==> src/rtl/pixel_row_collector.sv <==
// rtl/pixel_row_collector.sv - serial-to-parallel collector assembling 16-sample rows
// Double-buffered: one row fills the collector while the previous row is held on the outputs.
module pixel_row_collector #(
    parameter int DATAWIDTH = 8
) (
    input  logic                 clock,
    input  logic                 reset,
    input  logic                 in_valid,
    input  logic [DATAWIDTH-1:0] in_data,
    output logic                 in_ready,
    output logic [DATAWIDTH-1:0] out_0,
    output logic [DATAWIDTH-1:0] out_1,
    output logic [DATAWIDTH-1:0] out_2,
    output logic [DATAWIDTH-1:0] out_3,
    output logic [DATAWIDTH-1:0] out_4,
    output logic [DATAWIDTH-1:0] out_5,
    output logic [DATAWIDTH-1:0] out_6,
    output logic [DATAWIDTH-1:0] out_7,
    output logic [DATAWIDTH-1:0] out_8,
    output logic [DATAWIDTH-1:0] out_9,
    output logic [DATAWIDTH-1:0] out_10,
    output logic [DATAWIDTH-1:0] out_11,
    output logic [DATAWIDTH-1:0] out_12,
    output logic [DATAWIDTH-1:0] out_13,
    output logic [DATAWIDTH-1:0] out_14,
    output logic [DATAWIDTH-1:0] out_15,
    output logic                 out_valid,
    input  logic                 out_ready
);

    logic [DATAWIDTH-1:0] r_coll [16];
    logic [DATAWIDTH-1:0] r_obuf [16];
    logic [3:0]           r_cnt;
    logic                 r_cfull;
    logic                 r_out_valid;

    logic w_accept;
    logic w_transfer;
    logic w_consume;

    // in_ready comes straight from a flop so the producer never sees a path from out_ready.
    assign in_ready   = !r_cfull;
    assign w_accept   = in_valid && !r_cfull;
    assign w_transfer = r_cfull && (!r_out_valid || out_ready);
    assign w_consume  = r_out_valid && out_ready;

    always_ff @(posedge clock) begin
        if (reset) begin
            for (int k = 0; k < 16; k++) begin
                r_coll[k] <= '0;
                r_obuf[k] <= '0;
            end
            r_cnt       <= 4'd0;
            r_cfull     <= 1'b0;
            r_out_valid <= 1'b0;
        end else begin
            // accept needs !cfull and transfer needs cfull, so they never collide on r_cfull
            if (w_accept) begin
                r_coll[r_cnt] <= in_data;
                r_cnt         <= r_cnt + 4'd1;
                if (r_cnt == 4'd15) begin
                    r_cfull <= 1'b1;
                end
            end
            if (w_transfer) begin
                for (int k = 0; k < 16; k++) begin
                    r_obuf[k] <= r_coll[k];
                end
                r_out_valid <= 1'b1;
                r_cfull     <= 1'b0;
            end else if (w_consume) begin
                r_out_valid <= 1'b0;
            end
        end
    end

    assign out_valid = r_out_valid;
    assign out_0  = r_obuf[0];
    assign out_1  = r_obuf[1];
    assign out_2  = r_obuf[2];
    assign out_3  = r_obuf[3];
    assign out_4  = r_obuf[4];
    assign out_5  = r_obuf[5];
    assign out_6  = r_obuf[6];
    assign out_7  = r_obuf[7];
    assign out_8  = r_obuf[8];
    assign out_9  = r_obuf[9];
    assign out_10 = r_obuf[10];
    assign out_11 = r_obuf[11];
    assign out_12 = r_obuf[12];
    assign out_13 = r_obuf[13];
    assign out_14 = r_obuf[14];
    assign out_15 = r_obuf[15];

endmodule

==> config.mk <==
export PLATFORM = asap7
export DESIGN_NAME = pixel_row_collector
export DESIGN_NICKNAME = d
export VERILOG_FILES = /design/src/rtl/pixel_row_collector.sv
export SDC_FILE = /design/constraint.sdc
export NUM_CORES = 1
export LEC_CHECK = 0
export BUFFER_PORTS_ARGS = -buffer_cell BUFx2_ASAP7_75t_R
export CAP_MARGIN = 20
export CORE_UTILIZATION = 30
export CORNER = TC
export CTS_CLUSTER_DIAMETER = 10
export CTS_CLUSTER_SIZE = 12
export DETAILED_ROUTE_END_ITERATION = 16
export GPL_ROUTABILITY_DRIVEN = 0
export PLACE_DENSITY = 0.57
export SLEW_MARGIN = 0
export SYNTH_ARGS = -nofsm -noshare
export SYNTH_HDL_FRONTEND = slang
export SYNTH_SLANG_ARGS = --single-unit
==> constraint.sdc <==
# times in ps, capacitances in fF
create_clock -name clock -period 490 [get_ports clock]
set_input_delay 98 -clock clock [delete_from_list [all_inputs] [get_ports clock]]
set_output_delay 98 -clock clock [all_outputs]
set_load 1 [all_outputs]
==> out/qor_table.md, run 1 <==
| Group | Result | This run |
|---|---|---|
| final layout | Signed area change from the synthesized netlist to the final layout | 11.1% |
| worst hold path | Beginning of the worst hold path | r_coll[9][6] |
| global routing | Maximum number of pins on one net before global-route repair | 82 |
| worst hold path | Hold Path Depth | 1 |
| placement | Total of buffers placed on input and output ports | 141 |
| placement | Placed cell count | 1221 |
| global routing | Via count of the first global-routing pass | 8207 |
| setup path | Data required time at the worst endpoint | 574 ps |
| global routing | Overall global routing resource usage | 6.50% |
| logic synthesis | Cell taking the most area after synthesis | DFFHQNx1 |
| cts | Post-CTS setup buffer count | 0 |
| cts | Number of buffers added to fix hold violations after cts | 0 |
| final layout | Count of placed standard cells in the final layout, fillers left out | 1247 |
| setup path | Worst Path Max Fanout | 27 |
| final layout | Reg area | 76.4 sq um |
| routing | Vias per Instance | 7.14 |
| global routing | Most Used Layer, Global Route | M2 |
| setup path | Cell depth of the worst flop-to-flop path | 4 |
| setup path | Reg2reg start | r_cfull |
| logic synthesis | Part of the Yosys area used for sequential elements | 52.5% |
| cts | Root Buffer Master | BUFx8 |
| final layout | Post-Route Utilization | 33.6% |
| cts | Total CTS buffers | 25 |
| final layout | Layout Nets | 1098 |
| logic synthesis | Synthesized instance count | 989 |
| timing | Number of max-slew violations in the final report | 0 |
| logic synthesis | Top cells by count, synth | 262 x DFFHQNx1, 200 x INVx1, 128 x OAI22x1 |
| worst hold path | Worst hold endpoint | r_obuf[0][78] |
| worst hold path | Min-delay worst type | flip-flop to flip-flop |
| job | # Max-Cap Violations | 0 |
| final layout | Combined area of the multi-input logic cells | 52.6 sq um |
| global routing | Wire length of the first global-routing pass | 4.81 mm |
| timing | Total negative setup slack | 0 ps |
| timing | Total of endpoints with negative setup slack in the final report | 0 |
| power and ir drop | Pleak | 155 nW |
| routing | 1st-iter DRT viols | 243 |
| floorplanning | Floorplan core area | 481 sq um |
| floorplanning | Total number of placement rows | 81 |
| timing | Portion of the clock cycle consumed by the worst path in the final layout | 70.1% |
| global routing | Global routing usage on M4 | 1.97% |
| routing | Number of nets still failing antenna checks after routing | 0 |
| logic synthesis | Synthesized cell area | 145 sq um |
| timing | Max-Slew Margin vs Limit | 27.3% |
| cts | Post-CTS sizing | 0 |
| timing | Period minus WS final | 344 ps |
| routing | Number of search-and-repair iterations in the first detailed-routing pass | 4 |
| logic synthesis | Synthesized netlist net count | 1001 |
| cts | Longest Clk Path Bufs | 3 |
| routing | Via total after detailed routing | 8898 |
| logic synthesis | Unique masters post-synth | 30 |
| cts | Clock tree from TritonCTS | built |
| logic synthesis | Most frequently used flop master after synthesis | DFFHQNx1 |
| logic synthesis | Mapped Avg Cell Area | 0.147 sq um |
| logic synthesis | Total number of yosys warnings | 1 |
| power and ir drop | Tot Pwr | 1.26 mW |
| global routing | Total congestion overflow | 0 |
| timing | Highest Clock Rate | 2910 MHz |
| cts | Clk sinks | 262 |
| outcome | Outcome | finished, final reports clean |
| power and ir drop | Highest ir drop seen on vdd | 4.01 mV |
| setup path | Arrival time at the worst endpoint | 428 ps |
| timing | Number of failing hold endpoints at the final stage | 0 |
| floorplanning | Initial cell density of the core | 30.3% |
| final layout | Fillers | 2172 |
| logic synthesis | Number of synthesized register bits | 262 |
| timing | Slew at the pin with the worst max-slew slack | 233 ps |
| floorplanning | Die Footprint | 577 sq um |
| floorplanning | Die Wd | 24.0 um |
| logic synthesis | Cell with the most instances after synthesis | DFFHQNx1 |
| routing | Wire length per cell | 2.56 um |
| final layout | Share of layout cells above drive strength 1 | 31.2% |
| logic synthesis | Cell types with the largest area share after synthesis | DFFHQNx1 53%, OAI22x1 13%, INVx1 6.0% |
| logic synthesis | Yosys top cell area share | 52.5% |
| timing | Setup skew after layout | 9.57 ps |
| routing | Aggregate routed wire length | 3.19 mm |
| setup path | Crit. End Element | flip-flop |
| setup path | Setup crit start kind | flip-flop |
| floorplanning | Vert. Die Dim | 24.0 um |
| cts | Clock latency on the worst-skew pair | 93 ps |
| cts | CTS H-tree lvls | 1 |
| logic synthesis | Fraction of registers with async set or reset after synthesis | 0% |
| setup path | Setup slack, reg-to-reg | 146 ps |
| floorplanning | Top-level port count | 142 |
| setup path | Worst r2r dst | r_coll[5][3] |
| global routing | Routing usage on M2 | 17.0% |
| routing | Number of remaining DRC errors | 0 |
| cts | Clk pin slew, worst setup/hold paths | 12 ps |
| placement | HPWL after detailed placement | 2.04 mm |
| setup path | CP Class | flip-flop to flip-flop |
| global routing | M3 Use GR | 11.6% |
| timing | Setup repair after global routing missed its margin | no |
| final layout | Antenna diodes | 0 |
| power and ir drop | Ratio of total power to cell area | 7780 nW/um^2 |
metrics by stage:
step / cell area [sq um] / hold slack (ps) / setup WS, ps
floorplan: 145 / 51.1 / 215
global placement: 154 / 52.2 / 114
detailed placement: 154 / 52.6 / 108
CTS: 162 / 48.4 / 152
global route: 162 / 50.6 / 133
finish: 162 / 48.8 / 146
final cells by class:
class	instances	area share (%)
flip-flops and latches	262	47.3
well taps	162	2.92
multi-input cells	446	32.6
inverters	201	5.46
repair buffers	150	7.04
clock buffers	26	4.76
per-layer routing:
layer	routed length (um)	part of all wire [%]
M4	234	7.3
M6	0	0
M2	1460	46
M3	1410	44
M7	0	0
M5	83	2.6
layout by cell type, fill, tap and decap left out, drive strengths merged:
master,netlist,routed
AND2,5,5
AND3,20,20
AND4,2,2
AND5,2,2
AO21,98,98
AOI21,1,1
BUF,80,176
DFFHQN,262,262
INV,201,201
NAND2,15,15
NOR2,24,24
NOR3,16,16
OA21,26,26
OA211,72,72
OAI21,24,24
OAI22,128,128
OR2,3,3
OR3,4,4
OR4,3,3
OR5,2,2
XNOR2,1,1
worst max-delay path by stage:
stage	from	to	slack (ps)	depth (start not counted)
after floorplan	reset	r_cfull	215	6
after global placement	reset	r_coll[2][7]	114	5
after detailed placement	reset	r_coll[2][4]	108	5
after CTS	r_cnt[3]	r_coll[4][2]	152	4
after global routing	r_cfull	r_coll[5][3]	133	4
final	r_cfull	r_coll[5][3]	146	4
kinds of logic after synthesis:
family | count (synthesis) | share of synthesized area (%)
compound gates | 349 | 28.8
flops | 262 | 52.5
simple gates | 96 | 7.31
xor+xnor | 1 | 0.110
buf+inv | 281 | 11.3
state kept, by name (all words and copies together) (netlist names):
register	cells
r_coll	128
out_valid	1
r_cfull	1
r_obuf	128
r_cnt	4
worst max-delay path, cell delays in order, from the launching register on:
cell and delay [ps]:
DFFHQNx1 83, NAND2x2 40, OR4x1 106, NOR2x2 57, AO21x2 37
power by group:
part	switching, mW	total, mW	leakage, nW	internal (mW)
Clock	0.231	0.561	12.1	0.330
Combinational	0.0363	0.0462	85.3	0.00990
Sequential	0.00502	0.651	57.3	0.646
Power figures use the tool's default switching activity.
==> run 2, diff against run 1 <==
--- a/config.mk
+++ b/config.mk
@@ -13,7 +13,7 @@
 export CTS_CLUSTER_SIZE = 12
 export DETAILED_ROUTE_END_ITERATION = 16
 export GPL_ROUTABILITY_DRIVEN = 0
-export PLACE_DENSITY = 0.57
+export PLACE_DENSITY = 0.58
 export SLEW_MARGIN = 0
 export SYNTH_ARGS = -nofsm -noshare
 export SYNTH_HDL_FRONTEND = slang
==> constraint.sdc (replaced) <==
# times in ps, capacitances in fF
create_clock -name clock -period 310 [get_ports clock]
set_input_delay 62 -clock clock [delete_from_list [all_inputs] [get_ports clock]]
set_output_delay 62 -clock clock [all_outputs]
set_load 1 [all_outputs]
==> out/qor_table.md, run 2 (synthesis results as in run 1) <==
| Group | Result | This run |
|---|---|---|
| outcome | Outcome | finished, final reports clean |
| job | # Max-Cap Violations | 0 |
| timing | Portion of the clock cycle consumed by the worst path in the final layout | 92.3% |
| routing | Wire length per cell | 2.48 um |
| final layout | Commonest non-fill, non-tap cells in the layout | 262 x DFFHQNx1, 199 x INVx1, 141 x BUFx2 |
| timing | Setup skew after layout | 10.0 ps |
| global routing | Maximum number of pins on one net before global-route repair | 62 |
| cts | Clk pin slew, worst setup/hold paths | 13 ps |
| worst hold path | Min-delay worst type | input port to flip-flop |
| setup path | Cell depth of the worst flop-to-flop path | 5 |
| placement | Total of buffers placed on input and output ports | 141 |
| cts | Clock tree from TritonCTS | built |
| setup path | Arrival time at the worst endpoint | 366 ps |
| cts | Number of buffers added to fix hold violations after cts | 0 |
| timing | Total negative setup slack | 0 ps |
| routing | Number of nets still failing antenna checks after routing | 0 |
| floorplanning | Initial cell density of the core | 30.3% |
| cts | Longest Clk Path Bufs | 3 |
| floorplanning | Die Footprint | 577 sq um |
| routing | Aggregate routed wire length | 3.12 mm |
| final layout | Fillers | 2202 |
| setup path | Worst setup path startpoint | r_cnt[2] |
| cts | Clock latency on the worst-skew pair | 93 ps |
| final layout | Layout Nets | 1112 |
| routing | Highest signal layer in the routed design | M5 |
| timing | Number of failing hold endpoints at the final stage | 0 |
| timing | Worst setup slack after layout | 23.9 ps |
| timing | Slew at the pin with the worst max-slew slack | 157 ps |
| routing | Sum of M3 wire segment lengths after detailed routing | 1.45 mm |
| final layout | Share of layout cells above drive strength 1 | 32.1% |
| setup path | CP Class | flip-flop to flip-flop |
| routing | Number of search-and-repair iterations in the first detailed-routing pass | 4 |
| routing | Number of remaining DRC errors | 0 |
| setup path | Worst r2r dst | r_coll[11][2] |
| cts | Total CTS buffers | 25 |
| setup path | Setup crit start kind | flip-flop |
| cts | CTS H-tree lvls | 1 |
| setup path | Setup slack, reg-to-reg | 24 ps |
| final layout | Antenna diodes | 0 |
| cts | Post-CTS sizing | 0 |
| final layout | Largest regs | r_coll x128, r_obuf x128, r_cnt x4 |
| floorplanning | Die Wd | 24.0 um |
| global routing | Overall global routing resource usage | 6.42% |
| routing | Via total after detailed routing | 8827 |
| setup path | CP Capture Point | r_coll[11][2] |
| placement | HPWL after detailed placement | 2.03 mm |
| floorplanning | Total number of placement rows | 81 |
| timing | Max-Slew Margin vs Limit | 51.0% |
| global routing | Wire length of the first global-routing pass | 4.75 mm |
| global routing | Via count of the first global-routing pass | 8400 |
| cts | Clk sinks | 262 |
| timing | Total of endpoints with negative setup slack in the final report | 0 |
| placement | Pre-CTS worst setup slack | 31.3 ps |
| setup path | Worst Path Max Fanout | 36 |
| setup path | Data required time at the worst endpoint | 390 ps |
| power and ir drop | Ratio of total power to cell area | 12200 nW/um^2 |
| timing | Highest Clock Rate | 3500 MHz |
| routing | M2 Wirelength | 1.38 mm |
| final layout | Most frequent standard cell in the layout excluding fill and tap cells | DFFHQNx1 |
| setup path | Crit. End Element | flip-flop |
| power and ir drop | Highest ir drop seen on vdd | 6.15 mV |
| cts | Root Buffer Master | BUFx8 |
| routing | Vias per Instance | 7.00 |
| floorplanning | Top-level port count | 142 |
| timing | Number of max-slew violations in the final report | 0 |
| power and ir drop | Pleak | 158 nW |
| floorplanning | Vert. Die Dim | 24.0 um |
| routing | 1st-iter DRT viols | 229 |
| global routing | Total congestion overflow | 0 |
| timing | Period minus WS final | 286 ps |
| final layout | Signed area change from the synthesized netlist to the final layout | 12.1% |
| cts | Post-CTS setup buffer count | 0 |
| timing | Setup repair after global routing missed its margin | no |
| routing | Detailed-routed wire length on M4 | 203 um |
| setup path | Reg2reg start | r_cnt[2] |
| floorplanning | Floorplan core area | 481 sq um |
-- run 2: cell type report --
class,count,area (sq um),area share (%)
flip-flops and latches,262,76.4,46.8
multi-input cells,446,52.6,32.3
repair buffers,164,12.8,7.86
inverters,201,8.82,5.41
clock buffers,26,7.70,4.72
well taps,162,4.72,2.90
-- run 2: worst min path at each step --
stage | cells after the start | from | endpoint
finish | 4 | reset | r_cnt[1]
global route | 4 | reset | r_cnt[1]
CTS | 3 | reset | r_cnt[1]
detailed placement | 1 | r_coll[7][7] | r_obuf[0][63]
global placement | 1 | r_coll[8][1] | r_obuf[0][65]
floorplan | 1 | r_obuf[0][32] | r_obuf[0][32]
-- run 2: critical path, stage by stage, from the launching register on --
cell	delay (ps)
DFFHQNx1	74
INVx1	25
OR4x1	44
BUFx6f	28
OA211x2	53
AO21x2	26
-- run 2: through the flow --
stage,cells,util [%],power [mW],hold slack (ps),instance area (sq um)
4_1_cts,1260,33.9,2.01,0.681,163
5_1_grt,1261,33.9,2.04,16.2,163
3_5_place_dp,1234,32.3,1.13,52.2,155
3_3_place_gp,1234,32.3,1.13,52.3,155
6_report,1261,33.9,1.99,20.3,163
2_1_floorplan,989,-,1.12,51.1,145
-- run 2: per-layer routing --
layer / vias up / track usage (%)
M5: 0 / 1.45
M1: 3516 / -
M6: 0 / 0
M3: 365 / 12.3
M4: 115 / 1.76
M7: - / 0
M2: 4831 / 15.9
-- run 2: power by group --
group / total [mW] / switching (mW) / internal, mW
combinational: 0.0759 / 0.0579 / 0.0179
sequential: 1.03 / 0.00789 / 1.02
clock: 0.888 / 0.366 / 0.521
==> run 3, diff against run 2 <==
--- a/config.mk
+++ b/config.mk
@@ -7,13 +7,14 @@
 export LEC_CHECK = 0
 export BUFFER_PORTS_ARGS = -buffer_cell BUFx2_ASAP7_75t_R
 export CAP_MARGIN = 20
-export CORE_UTILIZATION = 30
+export CORE_MARGIN = 1
+export CORE_UTILIZATION = 45
 export CORNER = TC
 export CTS_CLUSTER_DIAMETER = 10
 export CTS_CLUSTER_SIZE = 12
 export DETAILED_ROUTE_END_ITERATION = 16
 export GPL_ROUTABILITY_DRIVEN = 0
-export PLACE_DENSITY = 0.58
+export PLACE_DENSITY = 0.77
 export SLEW_MARGIN = 0
 export SYNTH_ARGS = -nofsm -noshare
 export SYNTH_HDL_FRONTEND = slang
==> out/qor_table.md, run 3 (synthesis results as in run 1) <==
| Group | Result | This run |
|---|---|---|
| routing | Vias per Instance | 7.25 |
| cts | Clock tree from TritonCTS | built |
| routing | 1st-iter DRT viols | 218 |
| global routing | Overall global routing resource usage | 8.00% |
| cts | Clock latency on the worst-skew pair | 97 ps |
| timing | Total negative setup slack | 0 ps |
| routing | Number of search-and-repair iterations in the first detailed-routing pass | 4 |
| routing | Number of remaining DRC errors | 0 |
| cts | Longest Clk Path Bufs | 3 |
| final layout | Commonest non-fill, non-tap cells in the layout | 261 x DFFHQNx1, 199 x INVx1, 141 x BUFx2 |
| final layout | Most frequent standard cell in the layout excluding fill and tap cells | DFFHQNx1 |
| timing | Max-Slew Margin vs Limit | 55.9% |
| setup path | Setup slack, reg-to-reg | 22 ps |
| cts | CTS H-tree lvls | 1 |
| job | # Max-Cap Violations | 0 |
| setup path | CP Class | flip-flop to flip-flop |
| routing | Via total after detailed routing | 8966 |
| final layout | Layout Nets | 1118 |
| worst hold path | Beginning of the worst hold path | out_ready |
| final layout | Antenna diodes | 0 |
| global routing | Maximum number of pins on one net before global-route repair | 86 |
| outcome | Outcome | finished, final reports clean |
| floorplanning | Total number of placement rows | 66 |
| setup path | Arrival time at the worst endpoint | 362 ps |
| cts | Clk pin slew, worst setup/hold paths | 17 ps |
| cts | Total CTS buffers | 25 |
| global routing | Total congestion overflow | 0 |
| final layout | Signed area change from the synthesized netlist to the final layout | 9.80% |
| timing | Slew at the pin with the worst max-slew slack | 141 ps |
| placement | HPWL after detailed placement | 1.82 mm |
| timing | Highest Clock Rate | 3470 MHz |
| power and ir drop | Ratio of total power to cell area | 10400 nW/um^2 |
| final layout | Share of layout cells above drive strength 1 | 32.6% |
| worst hold path | Min-delay worst type | input port to flip-flop |
| final layout | Largest regs | r_coll x128, r_obuf x128, r_cnt x4 |
| routing | Number of nets still failing antenna checks after routing | 0 |
| setup path | Data required time at the worst endpoint | 384 ps |
| timing | Setup repair after global routing missed its margin | no |
| timing | Number of max-slew violations in the final report | 0 |
| routing | Wire length per cell | 2.22 um |
| power and ir drop | Tot Pwr | 1.66 mW |
| floorplanning | Initial cell density of the core | 45.5% |
| floorplanning | Top-level port count | 142 |
| cts | Root Buffer Master | BUFx4 |
| routing | Aggregate routed wire length | 2.74 mm |
| setup path | Reg2reg start | out_valid |
| timing | Setup skew after layout | 7.94 ps |
| power and ir drop | Pleak | 154 nW |
| timing | Period minus WS final | 288 ps |
| floorplanning | Die Footprint | 399 sq um |
| timing | Number of failing hold endpoints at the final stage | 0 |
| timing | Portion of the clock cycle consumed by the worst path in the final layout | 92.9% |
| global routing | Wire length of the first global-routing pass | 4.28 mm |
| floorplanning | Floorplan core area | 319 sq um |
| setup path | Cell depth of the worst flop-to-flop path | 6 |
| setup path | Worst r2r dst | r_obuf[0][31] |
| floorplanning | Die Wd | 20.0 um |
| power and ir drop | Highest ir drop seen on vdd | 2.90 mV |
| setup path | Crit. End Element | flip-flop |
| global routing | Via count of the first global-routing pass | 8175 |
| worst hold path | Hold Path Depth | 4 |
| setup path | Setup crit start kind | flip-flop |
| timing | Total of endpoints with negative setup slack in the final report | 0 |
| worst hold path | Worst hold endpoint | out_valid |
| placement | Total of buffers placed on input and output ports | 141 |
| setup path | Worst Path Max Fanout | 43 |
| floorplanning | Vert. Die Dim | 20.0 um |
| cts | Clk sinks | 262 |
## run 3: worst max path at each step
| stage | startpoint | end | slack, ps | cells past startpoint |
|---|---|---|---|---|
| 2_1_floorplan | r_cfull | r_coll[1][0] | 64 | 7 |
| 3_3_place_gp | r_cfull | r_coll[4][4] | 43 | 5 |
| 3_5_place_dp | r_cfull | r_coll[4][0] | 39 | 5 |
| 4_1_cts | r_cfull | in_ready | 25 | 1 |
| 5_1_grt | out_valid | r_obuf[0][31] | 16 | 6 |
| 6_report | out_valid | r_obuf[0][31] | 22 | 6 |
## run 3: metal layers
layer | part of all wire, % | routed length, um | GRT usage [%] | vias to the layer above
M1 | - | - | - | 3528
M2 | 41 | 1130 | 19.8 | 4819
M3 | 46 | 1270 | 15.2 | 523
M4 | 9.7 | 266 | 2.59 | 96
M5 | 2.8 | 77 | 1.55 | 0
M6 | 0 | 0 | 0 | 0
M7 | 0 | 0 | 0 | -
## run 3: timing repair
item,CTS,global route
resized for setup,0,1
endpoints found under the setup margin,0,34
setup buffers,0,4
hold buffers,1,0
endpoints found under the hold margin,1,0
## run 3: area by class of cell
| class | instances | area, sq um |
|---|---|---|
| Multi-Input combinational cell | 446 | 52.6 |
| Inverter | 201 | 8.82 |
| Timing Repair Buffer | 170 | 13.7 |
| Tap cell | 132 | 3.85 |
| Fill cell | 1538 | 160 |
| Clock buffer | 26 | 4.27 |
| Sequential cell | 262 | 76.4 |
## run 3: report_power, final
group,switching [mW],total (mW),internal [mW]
clock,0.305,0.568,0.263
sequential,0.00781,1.02,1.01
combinational,0.0556,0.0739,0.0182
## run 3: stage by stage
stage / instances / hold slack (ps) / util [%] / instance area, sq um / worst slack, ps
2_1_floorplan: 989 / 51.1 / - / 145 / 64.0
3_3_place_gp: 1205 / 52.0 / 48.4 / 155 / 43.1
3_5_place_dp: 1205 / 52.2 / 48.4 / 155 / 39.3
4_1_cts: 1232 / 13.7 / 49.8 / 159 / 25.1
5_1_grt: 1237 / 10.8 / 50.0 / 160 / 16.1
6_report: 1237 / 16.2 / 50.0 / 160 / 22.1
## run 3: critical path: stages (launching register included)
cell and delay (ps):
DFFHQNx1 54, OR2x2 25, INVx1 10, OR3x1 49, BUFx3 30, BUFx6f 26, OAI22x1 31
